===== src/rtl/ws2812_pkg.sv =====
`default_nettype none
// ---------------------------------------------------------------------------
// ws2812_pkg : shared WS2812 line timing, receiver state encoding, pixel type
// Revision   : 1.0
// ---------------------------------------------------------------------------
package ws2812_pkg;

    typedef enum logic [1:0] {
        S_SYNC = 2'd0,
        S_IDLE = 2'd1,
        S_HIGH = 2'd2,
        S_LOW  = 2'd3
    } state_t;

    // Nominal line timing in 50 MHz clock cycles
    localparam int T0H    = 20;
    localparam int T1H    = 40;
    localparam int TBIT   = 62;
    localparam int TRESET = 2500;

    typedef struct packed {
        logic [7:0] g;
        logic [7:0] r;
        logic [7:0] b;
    } pixel_t;

endpackage
`default_nettype wire


===== src/rtl/ws2812_rx_pulse_meter.sv =====
`default_nettype none
// ---------------------------------------------------------------------------
// pulse_meter : din synchroniser, edge detect and saturating run-length counter
// Revision    : 1.0
// ---------------------------------------------------------------------------
module pulse_meter #(
    parameter int RESET_CYC = 2500,
    parameter int CNT_W     = $clog2(RESET_CYC + 1)
) (
    input  logic             clk,
    input  logic             reset_n,
    input  logic             din,
    output logic             rise,
    output logic             fall,
    output logic [CNT_W-1:0] width,
    output logic             low_timeout
);

    localparam logic [CNT_W-1:0] C_SAT = CNT_W'(RESET_CYC);

    logic             meta_q;
    logic             din_s_q;
    logic             din_dly_q;
    logic [CNT_W-1:0] width_q;
    logic [CNT_W-1:0] width_d;

    // width_q holds the length of the run up to the previous cycle, so on an
    // edge it is exactly the length of the level that just ended.
    always_comb begin
        rise = din_s_q & ~din_dly_q;
        fall = ~din_s_q & din_dly_q;
        if (rise || fall) begin
            width_d = CNT_W'(1);
        end else if (width_q == C_SAT) begin
            width_d = width_q;
        end else begin
            width_d = width_q + CNT_W'(1);
        end
        low_timeout = ~din_s_q & (width_d == C_SAT);
        width       = width_q;
    end

    always_ff @(posedge clk or negedge reset_n) begin
        if (!reset_n) begin
            meta_q    <= 1'b0;
            din_s_q   <= 1'b0;
            din_dly_q <= 1'b0;
            width_q   <= '0;
        end else begin
            meta_q    <= din;
            din_s_q   <= meta_q;
            din_dly_q <= din_s_q;
            width_q   <= width_d;
        end
    end

endmodule
`default_nettype wire


===== src/rtl/ws2812_rx.sv =====
`default_nettype none
// ---------------------------------------------------------------------------
// ws2812_rx : WS2812 NZR receiver producing indexed GRB pixels and frame events
// Revision  : 1.0
// ---------------------------------------------------------------------------
module ws2812_rx
    import ws2812_pkg::*;
#(
    parameter int NUM_LEDS   = 240,
    parameter int MIN_HIGH   = 8,
    parameter int BIT_THRESH = 30,
    parameter int MAX_HIGH   = 55,
    parameter int RESET_CYC  = 2500
) (
    input  logic                            clk,
    input  logic                            reset_n,
    input  logic                            din,
    output logic [23:0]                     pix_data,
    output logic                            pix_valid,
    output logic [$clog2(NUM_LEDS)-1:0]     pix_index,
    output logic                            frame_done,
    output logic [$clog2(NUM_LEDS+1)-1:0]   frame_len,
    output logic                            overflow,
    output logic                            err
);

    localparam int IDX_W = $clog2(NUM_LEDS);
    localparam int LEN_W = $clog2(NUM_LEDS + 1);
    localparam int CNT_W = $clog2(RESET_CYC + 1);

    localparam logic [CNT_W-1:0] C_MIN = CNT_W'(MIN_HIGH);
    localparam logic [CNT_W-1:0] C_THR = CNT_W'(BIT_THRESH);
    localparam logic [CNT_W-1:0] C_MAX = CNT_W'(MAX_HIGH);
    localparam logic [LEN_W-1:0] C_NUM = LEN_W'(NUM_LEDS);

    logic             rise;
    logic             fall;
    logic [CNT_W-1:0] width;
    logic             low_timeout;

    pulse_meter #(
        .RESET_CYC (RESET_CYC),
        .CNT_W     (CNT_W)
    ) u_meter (
        .clk         (clk),
        .reset_n     (reset_n),
        .din         (din),
        .rise        (rise),
        .fall        (fall),
        .width       (width),
        .low_timeout (low_timeout)
    );

    state_t           state_q,      state_d;
    logic [4:0]       bit_cnt_q,    bit_cnt_d;
    logic [23:0]      shift_q,      shift_d;
    logic [LEN_W-1:0] pix_cnt_q,    pix_cnt_d;
    pixel_t           pix_data_q,   pix_data_d;
    logic             pix_valid_q,  pix_valid_d;
    logic [IDX_W-1:0] pix_index_q,  pix_index_d;
    logic             frame_done_q, frame_done_d;
    logic [LEN_W-1:0] frame_len_q,  frame_len_d;
    logic             overflow_q,   overflow_d;
    logic             err_q,        err_d;
    logic [23:0]      new_shift;
    logic             abort;

    always_comb begin
        state_d      = state_q;
        bit_cnt_d    = bit_cnt_q;
        shift_d      = shift_q;
        pix_cnt_d    = pix_cnt_q;
        pix_data_d   = pix_data_q;
        pix_index_d  = pix_index_q;
        frame_len_d  = frame_len_q;
        overflow_d   = overflow_q;
        pix_valid_d  = 1'b0;
        frame_done_d = 1'b0;
        err_d        = 1'b0;
        abort        = 1'b0;
        new_shift    = {shift_q[22:0], (width > C_THR)};

        case (state_q)
            S_SYNC: begin
                if (low_timeout) state_d = S_IDLE;
            end
            S_IDLE: begin
                if (rise) state_d = S_HIGH;
            end
            S_HIGH: begin
                if (fall) begin
                    if ((width < C_MIN) || (width > C_MAX)) begin
                        abort = 1'b1;
                    end else begin
                        shift_d = new_shift;
                        state_d = S_LOW;
                        if (bit_cnt_q == 5'd23) begin
                            bit_cnt_d = 5'd0;
                            if (pix_cnt_q < C_NUM) begin
                                pix_valid_d = 1'b1;
                                pix_data_d  = pixel_t'(new_shift);
                                pix_index_d = pix_cnt_q[IDX_W-1:0];
                                pix_cnt_d   = pix_cnt_q + LEN_W'(1);
                            end else begin
                                overflow_d = 1'b1;
                            end
                        end else begin
                            bit_cnt_d = bit_cnt_q + 5'd1;
                        end
                    end
                end else if (width == C_MAX) begin
                    // Still high with MAX_HIGH cycles already counted: over-long pulse
                    abort = 1'b1;
                end
            end
            S_LOW: begin
                if (rise) begin
                    state_d = S_HIGH;
                end else if (low_timeout) begin
                    frame_done_d = 1'b1;
                    frame_len_d  = pix_cnt_q;
                    err_d        = (bit_cnt_q != 5'd0);
                    overflow_d   = 1'b0;
                    pix_cnt_d    = '0;
                    bit_cnt_d    = 5'd0;
                    state_d      = S_IDLE;
                end
            end
            default: state_d = S_SYNC;
        endcase

        if (abort) begin
            err_d     = 1'b1;
            bit_cnt_d = 5'd0;
            pix_cnt_d = '0;
            state_d   = S_SYNC;
        end
    end

    always_ff @(posedge clk or negedge reset_n) begin
        if (!reset_n) begin
            state_q      <= S_SYNC;
            bit_cnt_q    <= 5'd0;
            shift_q      <= '0;
            pix_cnt_q    <= '0;
            pix_data_q   <= '0;
            pix_valid_q  <= 1'b0;
            pix_index_q  <= '0;
            frame_done_q <= 1'b0;
            frame_len_q  <= '0;
            overflow_q   <= 1'b0;
            err_q        <= 1'b0;
        end else begin
            state_q      <= state_d;
            bit_cnt_q    <= bit_cnt_d;
            shift_q      <= shift_d;
            pix_cnt_q    <= pix_cnt_d;
            pix_data_q   <= pix_data_d;
            pix_valid_q  <= pix_valid_d;
            pix_index_q  <= pix_index_d;
            frame_done_q <= frame_done_d;
            frame_len_q  <= frame_len_d;
            overflow_q   <= overflow_d;
            err_q        <= err_d;
        end
    end

    assign pix_data   = pix_data_q;
    assign pix_valid  = pix_valid_q;
    assign pix_index  = pix_index_q;
    assign frame_done = frame_done_q;
    assign frame_len  = frame_len_q;
    assign overflow   = overflow_q;
    assign err        = err_q;

endmodule
`default_nettype wire


===== config.mk =====
export PLATFORM = ihp-sg13g2
export DESIGN_NAME = ws2812_rx
export DESIGN_NICKNAME = d
export VERILOG_FILES = /design/src/rtl/ws2812_pkg.sv /design/src/rtl/ws2812_rx_pulse_meter.sv /design/src/rtl/ws2812_rx.sv
export SDC_FILE = /design/constraint.sdc
export NUM_CORES = 1
export LEC_CHECK = 0
export BUFFER_PORTS_ARGS = -buffer_cell sg13g2_buf_2
export CAP_MARGIN = 20
export CORE_MARGIN = 17
export CORE_UTILIZATION = 62
export CTS_CLUSTER_DIAMETER = 30
export CTS_CLUSTER_SIZE = 7
export DETAILED_ROUTE_END_ITERATION = 10
export PLACE_DENSITY = 0.9
export SYNTH_ARGS = -nofsm -noshare
export SYNTH_HDL_FRONTEND = slang
export SYNTH_SLANG_ARGS = --single-unit

===== constraint.sdc =====
create_clock -name clk -period 3.09 [get_ports clk]
set_input_delay 0.1545 -clock clk [delete_from_list [all_inputs] [get_ports clk]]
set_output_delay 0.1545 -clock clk [all_outputs]
set_load 0.005 [all_outputs]

==> impl_metrics.yaml, run 1 <==
synth:
  synth_flop_cell: "dfrbpq_1"
  synthDominantCellAreaShare_pct: 61.42
  post-synth-top-area-cell: "dfrbpq_1"
  syn_area_per_cell_um2: 22.04
  synthesis.yosys.warnings: 1
  yosys.cell_types.count: 33
  synthMostInstantiatedCell: "dfrbpq_1"
  synth_top_cells_by_area: "dfrbpq_1 (61%), mux2_1 (15%), o21ai_1 (3.3%)"
  synthesis.instances: 351
  post_synth_most_frequent_cells: "dfrbpq_1 (97), mux2_1 (63), o21ai_1 (28)"
  synthesis.nets: 354
  synth_seq_area_share_pct: 61.42
  synth-seq-cells: 97
  post_synthesis_instance_area_mm2: 0.007737
clock_tree:
  clock_tree.root_cell: "buf_4"
  cts_buffers: 17
  clock_sinks: 97
  cts.reportedPaths.clkPinSlew_ns: 0.04
  buffers_from_clock_root_to_sink_at_most: 2
  cts_htree_levels: 4
  clock_tree_from_tritoncts: "done"
  worstSkewPairLatency_ns: 0.34
cells_and_area:
  num_antenna_cells: 0
  drive_above_1_share_pct: 15.32
  final_cells: 444
  area_delta_synth_final_pct: 12.08
  final_nets: 434
  final.fill_count: 510
floorplanning:
  well_taps: 0
  initial_cell_density_of_the_core_pct: 63.38
  die_x_um: 145.7
  floorplan.io_pins: 47
  floorplan.rows: 29
  die_height_um: 145.7
  die_area_mm2: 0.02123
  core_area_mm2: 0.01221
timing:
  max_slew_margin_pct: 81.29
  report.final.slew_viol_count: 0
  final_hold_viol_count: 0
  worstMarginPinSlew_ns: 0.4692
  finClkSkew_ns: 0.005006
  rsz0062_at_grt: "false"
  setup_viol: 0
  achievable-frequency_ghz: 0.5020
  timing.setup.tns_ns: 0
  period_minus_slack_ns: 1.992
  fanout_violations: 1
  finalCritPeriodShare_pct: 64.46
worst_setup_path:
  worst_r2r_endpoint: "pix_data[23]"
  regToRegStartpoint: "state_q[1]"
  reg2regPathDepth: 7
  rrSetupSlack_ns: 1.10
  critPathKind: "flop to flop"
  startpoint: "state_q[1]"
  start_kind: "flop"
  critical_path.endpoint: "pix_data[23]"
  worst-endpoint-arrival_ns: 2.22
  critical_path_required_ns: 3.31
  critical_path.endpoint_type: "flop"
  maximum_fanout_along_the_worst_path: 8
power_and_ir_drop:
  vdd.ir_drop.worst_uv: 7665
  power_report.internal_total_mw: 2.127
  power.switching_fraction_pct: 14.32
  power.sequential.fraction_pct: 69.0
  pwr-share-comb_pct: 1.8
  power_per_cell_area_mw_per_mm2: 286.4
  static_leakage_nw: 279.9
  share_clk_of_total_power_pct: 29.1
  power.switching_mw: 0.3555
global_routing:
  grt_remaining_overflow: 0
  first_global_vias: 2895
  antenna_found_initial: 0
  global_route_wire_length_before_repair_mm: 19.40
  track_usage_pct: 8.033
  pin_count_of_the_biggest_net_entering_global_routing: 17
routing:
  vias_per_cell: 6.523
  postRouteWirelength_mm: 11.90
  drtPass1Iterations: 4
  routed-via-count: 2896
  dr.first_iter.drc_count: 176
  wire_per_inst_um: 26.81
  post-route-drc-count: 0
  antenna_violating_nets_post_route: 0
hold_path:
  holdCritPathClass: "primary input to async pin"
placement:
  place.detailed.hpwl_mm: 8.910
  io_buffer_count: 46
  gp_congestion: 0.4508
  placed_cells_incl_taps: 411
flow_run:
  timing.max_cap.violations: 0
outcome:
  violations: "max-fanout violations"
  outcome: "finished, violations left"
-- cell usage in the layout (no fill, tap or decap), drive strengths merged, types with 4 or more instances in the layout --
master,instances
dfrbpq,97
nand2,19
inv,26
nor3,6
nor2,21
mux2,63
buf,89
nand4,9
and3,4
or2,4
o21ai,28
xor2,4
nand3,14
nor2b,6
nand2b,7
a21oi,12
xnor2,5
and2,12
-- per-layer routing --
metal   GRT usage, %  wire length, µm
Metal5             0                0
Metal4        0.1084              595
Metal3         11.27             4938
Metal2         22.12             6369
-- kinds of logic (layout without fill, tap and decap cells) --
kind of cell | after synthesis | in the layout | synth area share, %
flops | 97 | 97 | 61.42
compound gates | 48 | 48 | 6.073
mux | 63 | 63 | 14.78
simple gates | 111 | 111 | 13.18
buf+inv | 23 | 116 | 2.861
xor+xnor | 9 | 9 | 1.689
-- worst min path at each step --
| stage | startpoint | end | slack, ns | cells past startpoint |
|---|---|---|---|---|
| after CTS | reset_n | u_meter.meta_q | 0.07 | 1 |
| after global placement | u_meter.meta_q | u_meter.din_s_q | 0.18 | 0 |
| after detailed placement | u_meter.meta_q | u_meter.din_s_q | 0.20 | 0 |
| after global routing | reset_n | u_meter.din_dly_q | 0.05 | 1 |
| final | reset_n | u_meter.din_dly_q | 0.05 | 1 |
| after floorplan | u_meter.meta_q | u_meter.din_s_q | 0.18 | 0 |
-- sequential cells by signal, summed over array words and instances (netlist names) --
register,cells
pix_index,8
pix_valid,1
u_meter.meta_q,1
shift_q,23
bit_cnt_q,5
frame_done,1
u_meter.width,12
err,1
u_meter.din_dly_q,1
frame_len,8
overflow,1
pix_cnt_q,8
u_meter.din_s_q,1
state_q,2
pix_data,24
-- worst max-delay path: stages, from the launching register on --
cell	delay, ns
dfrbpq_1	0.26
inv_1	0.15
nor2_1	0.22
nand3_1	0.28
nor2_2	0.29
buf_1	0.24
buf_1	0.22
mux2_1	0.20
-- timing repair --
action / 4_1_cts / 5_1_grt
gates resized for setup: 0 / 0
hold buffers: 1 / 0
endpoints found under the hold margin: 1 / 0
setup buffers: 0 / 0
-- metrics by stage --
| step | power, mW | instance area [µm²] | hold WS (ns) | setup WS (ns) | util [%] |
|---|---|---|---|---|---|
| after global placement | 1.775 | 8181 | 0.1850 | 1.159 | 67.02 |
| after global routing | 2.545 | 8671 | 0.04807 | 0.8700 | 71.03 |
| after floorplan | 1.752 | 7737 | 0.1836 | 1.716 | - |
| final | 2.483 | 8671 | 0.05282 | 1.098 | 71.03 |
| after detailed placement | 1.778 | 8181 | 0.1957 | 1.090 | 67.02 |
| after CTS | 2.492 | 8671 | 0.06530 | 1.079 | 71.03 |
-- area by class of cell --
| cell class | count | area [µm²] | area share, % |
|---|---|---|---|
| Sequential cell | 97 | 4752 | 54.80 |
| Clock buffer | 17 | 391.9 | 4.520 |
| Multi-Input combinational cell | 231 | 2763 | 31.87 |
| Inverter | 11 | 59.88 | 0.6905 |
| Timing Repair Buffer | 73 | 622.3 | 7.177 |
| Clock inverter | 15 | 81.65 | 0.9416 |
-- power by group through the flow --
stage                     Sequential (mW)  Clock (mW)  Combinational [mW]
final                                1.71       0.723              0.0452
after detailed placement             1.73           0              0.0442
after CTS                            1.71       0.732              0.0454
after global placement               1.73           0              0.0423
after global routing                 1.71       0.782              0.0499
after floorplan                      1.73           0              0.0201
No activity file was read; power rests on OpenSTA's default activity.
==> run 2, diff against run 1 <==
CORE_UTILIZATION = 52   (was 62)
PLACE_DENSITY = 0.8   (was 0.9)
clock period = 1.75 ns   (was 3.09 ns; I/O delays follow)
==> impl_metrics.yaml, run 2 (synthesized netlist as in run 1, its figures left out) <==
placement:
  place.detailed.hpwl_mm: 8.812
  io_buffer_count: 46
  gp_congestion: 0.4463
  placed_cells_incl_taps: 420
worst_setup_path:
  timing.critical_path.cells: "nor4_2, nand4_1, mux2_1, a22oi_1, a21oi_1, o21ai_1"
  worst_r2r_endpoint: "pix_cnt_q[1]"
  worstPathBufferInverterCount: 0
  reg2regPathDepth: 6
  maximum_fanout_along_the_worst_path: 7
  regToRegStartpoint: "u_meter.width[6]"
  rrSetupSlack_ns: 0.15
  critical-path-top-delay-family: "compound AO/OA/AOI/OAI gates"
  worst-endpoint-arrival_ns: 1.81
  critical_path_required_ns: 1.95
  max_stage_delay_ns: 0.25
  slowest_stage: "nand4_1"
  start_kind: "flop"
  critical_path.endpoint_type: "flop"
  critPathKind: "flop to flop"
routing:
  antenna_violating_nets_post_route: 0
  routed-via-count: 2862
  drtPass1Iterations: 4
  wl_metal4_um: 232
  wire_per_inst_um: 25.65
  dr.first_iter.drc_count: 132
  vias_per_cell: 6.318
  post-route-drc-count: 0
  postRouteWirelength_mm: 11.62
  routedLengthmetal2_mm: 6.555
  metal3_wirelength_mm: 4.830
timing:
  finClkSkew_ns: 0.01600
  final_hold_viol_count: 0
  worstMarginPinSlew_ns: 0.3415
  rsz0062_at_grt: "false"
  max_slew_margin_pct: 86.38
  finalCritPeriodShare_pct: 91.69
  setup_viol: 0
  achievable-frequency_ghz: 0.6232
  period_minus_slack_ns: 1.605
  report.final.slew_viol_count: 0
  fanout_violations: 1
  timing.setup.tns_ns: 0
cells_and_area:
  final_nets: 443
  postLayoutCoreUtil_pct: 61.75
  mostFrequentLayoutCells: "dfrbpq_1 (97), mux2_1 (63), buf_2 (47)"
  final.fill_count: 667
  largest_reg_flops: 24
  drive_above_1_share_pct: 15.89
  final_cells: 453
  area_delta_synth_final_pct: 13.58
  layout.cells.most_common: "dfrbpq_1"
  num_antenna_cells: 0
clock_tree:
  cts_repair_resize_count: 0
  buffers_from_clock_root_to_sink_at_most: 2
  clock_tree.root_cell: "buf_4"
  cts_htree_levels: 4
  cts.reportedPaths.clkPinSlew_ns: 0.04
  clock_sinks: 97
  cts_buffers: 17
  clock_tree_from_tritoncts: "done"
  worstSkewPairLatency_ns: 0.35
power_and_ir_drop:
  power_report.internal_total_mw: 3.757
  power_per_cell_area_mw_per_mm2: 498.6
  pwr-share-comb_pct: 1.8
  power.switching_mw: 0.6238
  power.sequential.fraction_pct: 69.1
  vdd.ir_drop.worst_uv: 12530
  static_leakage_nw: 400.1
  power.switching_fraction_pct: 14.24
  share_clk_of_total_power_pct: 29.1
  final_total_pwr_mw: 4.381
floorplanning:
  well_taps: 0
  floorplan.rows: 31
  die_x_um: 156.0
  die_height_um: 156.0
  initial_cell_density_of_the_core_pct: 54.37
  floorplan.io_pins: 47
  core_area_mm2: 0.01423
  die_area_mm2: 0.02433
hold_path:
  holdCritPathClass: "primary input to async pin"
global_routing:
  first_global_vias: 2994
  grt_remaining_overflow: 0
  global_route_wire_length_before_repair_mm: 19.32
  track_usage_pct: 6.919
  pin_count_of_the_biggest_net_entering_global_routing: 17
  antenna_found_initial: 0
flow_run:
  timing.max_cap.violations: 0
outcome:
  outcome: "finished, violations left"
  violations: "max-fanout violations"
-- run 2: changes by cell type in the layout (fill, tap and decap cells not counted), sizes merged --
cell / change
buf: +9
-- run 2: per-layer routing --
layer,part of all wire [%],track usage [%]
Metal4,2.0,0.09370
Metal2,56,18.29
Metal3,42,10.21
Metal5,0,0
-- run 2: area by class of cell --
cell class	count	area [µm²]	share of cell area (%)
Clock buffer	17	391.9	4.460
Clock inverter	15	81.65	0.9292
Inverter	11	59.88	0.6814
Multi-Input combinational cell	231	2763	31.45
Sequential cell	97	4752	54.08
Timing Repair Buffer	82	738.5	8.404
-- run 2: power groups by stage --
stage,logic [mW],clock network [mW],registers (mW)
floorplan,0.0354,0,3.06
global placement,0.0765,0,3.06
detailed placement,0.0788,0,3.06
CTS,0.0805,1.30,3.03
global route,0.0888,1.38,3.02
finish,0.0790,1.28,3.03
-- run 2: worst max path at each step --
stage | from | endpoint | slack [ns] | cells after the start
global placement | u_meter.width[6] | pix_data[9] | 0.24 | 6
detailed placement | u_meter.width[6] | pix_data[11] | 0.19 | 6
floorplan | u_meter.width[6] | pix_index[4] | 0.38 | 7
finish | u_meter.width[6] | pix_cnt_q[1] | 0.15 | 6
global route | u_meter.width[6] | pix_cnt_q[1] | 0.009 | 7
CTS | u_meter.width[6] | pix_data[14] | 0.18 | 6
-- run 2: what timing repair did --
action / CTS / global route
hold buffers: 1 / 0
hold endpoints to repair: 1 / 0
endpoints found under the setup margin: 0 / 1
setup buffers: 0 / 0
-- run 2: stage by stage --
step	instance area [µm²]	setup slack, ns	hold slack (ns)
5_1_grt	8787	0.009155	0.08662
3_5_place_dp	8297	0.1892	0.1793
3_3_place_gp	8297	0.2438	0.1806
6_report	8787	0.1454	0.09732
4_1_cts	8787	0.1784	0.09878
2_1_floorplan	7737	0.3760	0.1197
==> run 3, diff against run 2 <==
GPL_TIMING_DRIVEN = 0   (was unset)
TNS_END_PERCENT = 100   (was unset)
clock period = 1.47 ns   (was 1.75 ns; I/O delays follow)
==> impl_metrics.yaml, run 3 (synthesized netlist as in run 1, its figures left out) <==
timing:
  fanout_violations: 1
  rsz0062_at_grt: "true"
  worstMarginPinSlew_ns: 0.2629
  finClkSkew_ns: 0.004286
  report.final.slew_viol_count: 0
  max_slew_margin_pct: 89.51
  final_critical_path_setup_slack_ns: -0.04254
  period_minus_slack_ns: 1.513
  achievable-frequency_ghz: 0.6611
  finalCritPeriodShare_pct: 102.9
  timing.setup.tns_ns: -0.8685
  final_hold_viol_count: 0
  setup_viol: 37
cells_and_area:
  regArea_mm2: 0.004763
  final.fill_count: 599
  layout.cells.most_common: "dfrbpq_1"
  layout.cell_area.non_filler_mm2: 0.009457
  postLayoutCoreUtil_pct: 66.45
  mostFrequentLayoutCells: "dfrbpq_1 (91), mux2_1 (62), buf_2 (55)"
  final_nets: 490
  drive_above_1_share_pct: 22.20
  largest_reg_flops: 24
  area_delta_synth_final_pct: 22.23
  multiInputGateArea_mm2: 0.002803
  num_antenna_cells: 0
clock_tree:
  worstSkewPairLatency_ns: 0.34
  cts.reportedPaths.clkPinSlew_ns: 0.04
  clock_sinks: 97
  clock_tree.root_cell: "buf_4"
  buffers_from_clock_root_to_sink_at_most: 2
  clock_tree_from_tritoncts: "done"
  cts_buffers: 17
  cts_htree_levels: 4
routing:
  drtPass1Iterations: 4
  wire_per_inst_um: 26.83
  vias_per_cell: 6.324
  routed-via-count: 3162
  antenna_violating_nets_post_route: 0
  postRouteWirelength_mm: 13.41
  post-route-drc-count: 0
  dr.first_iter.drc_count: 308
worst_setup_path:
  critPathKind: "flop to flop"
  start_kind: "flop"
  critical_path.endpoint_type: "flop"
  max_stage_delay_ns: 0.21
  rrSetupSlack_ns: -0.04
  slowest_stage: "dfrbpq_2"
  reg2regPathDepth: 9
  startpoint: "u_meter.width[6]"
  critical_path.endpoint: "pix_data[17]"
  worst_r2r_endpoint: "pix_data[17]"
  critical-path-top-delay-family: "simple AND/OR/NAND/NOR gates"
  timing.critical_path.depth: 9
  regToRegStartpoint: "u_meter.width[6]"
  critical_path_required_ns: 1.69
  worstPathBufferInverterCount: 4
  timing.critical_path.cells: "nor4_2, buf_1, and4_1, nand3_1, buf_4, nor2_2, buf_8, buf_16, mux2_1"
  worst-endpoint-arrival_ns: 1.73
  maximum_fanout_along_the_worst_path: 8
placement:
  placed_area_mm2: 0.008350
  place.detailed.hpwl_mm: 9.032
  gp_congestion: 0.4472
  io_buffer_count: 46
floorplanning:
  floorplan.io_pins: 47
  floorplan.rows: 31
  initial_cell_density_of_the_core_pct: 54.37
  die_x_um: 156.0
  core_area_mm2: 0.01423
  die_area_mm2: 0.02433
  well_taps: 0
  die_height_um: 156.0
power_and_ir_drop:
  vdd.ir_drop.worst_uv: 18610
  power_per_cell_area_mw_per_mm2: 551.9
  static_leakage_nw: 377.7
global_routing:
  track_usage_pct: 7.486
  pin_count_of_the_biggest_net_entering_global_routing: 17
  grt_remaining_overflow: 0
  global_route_wire_length_before_repair_mm: 20.65
  first_global_vias: 3093
  antenna_found_initial: 0
hold_path:
  holdCritPathClass: "primary input to async pin"
flow_run:
  timing.max_cap.violations: 0
outcome:
  violations: "max-fanout violations, negative setup slack"
  outcome: "finished, violations left"
## run 3: worst min-delay path by stage
stage	endpoint	cells past startpoint	start
final	u_meter.width[4]	2	reset_n
after global routing	shift_q[17]	2	reset_n
after CTS	u_meter.width[4]	2	reset_n
after detailed placement	u_meter.meta_q	1	din
after global placement	u_meter.meta_q	1	din
after floorplan	u_meter.meta_q	0	din
## run 3: layout make-up
type	count	area share, %
flip-flops and latches	97	50.36
multi-input cells	231	29.64
repair buffers	118	12.72
clock buffers	17	4.144
plain buffers	11	1.631
clock inverters	15	0.8634
inverters	11	0.6332
## run 3: per-stage QoR
step	std cells	power [mW]	setup WS, ns	hold WS, ns
after floorplan	351	3.684	0.09598	0.1057
after global placement	397	3.730	-0.1025	0.1646
after detailed placement	424	3.739	-0.3677	0.1646
after CTS	484	5.240	-0.02095	0.1068
after global routing	500	5.362	-0.1244	0.1087
final	500	5.219	-0.04254	0.1175
## run 3: layer usage
layer | wire [µm] | up-vias | global-route usage [%]
Metal5 | 8 | - | 0
Metal4 | 795 | 2 | 0.1874
Metal3 | 5340 | 147 | 10.50
Metal2 | 7269 | 1412 | 20.41
Metal1 | - | 1601 | -
## run 3: report_power, final
part	total [mW]	switching, mW	internal, mW
combinational	0.106	0.0673	0.0385
sequential	3.61	0.0179	3.59
clock	1.51	0.655	0.852
## run 3: timing repair
| item | CTS | global route |
|---|---|---|
| hold buffers | 1 | 0 |
| gates resized for setup | 19 | 31 |
| pin swaps | 6 | 15 |
| setup endpoints to repair | 68 | 71 |
| hold endpoints to repair | 1 | 0 |
| setup buffers | 29 | 21 |
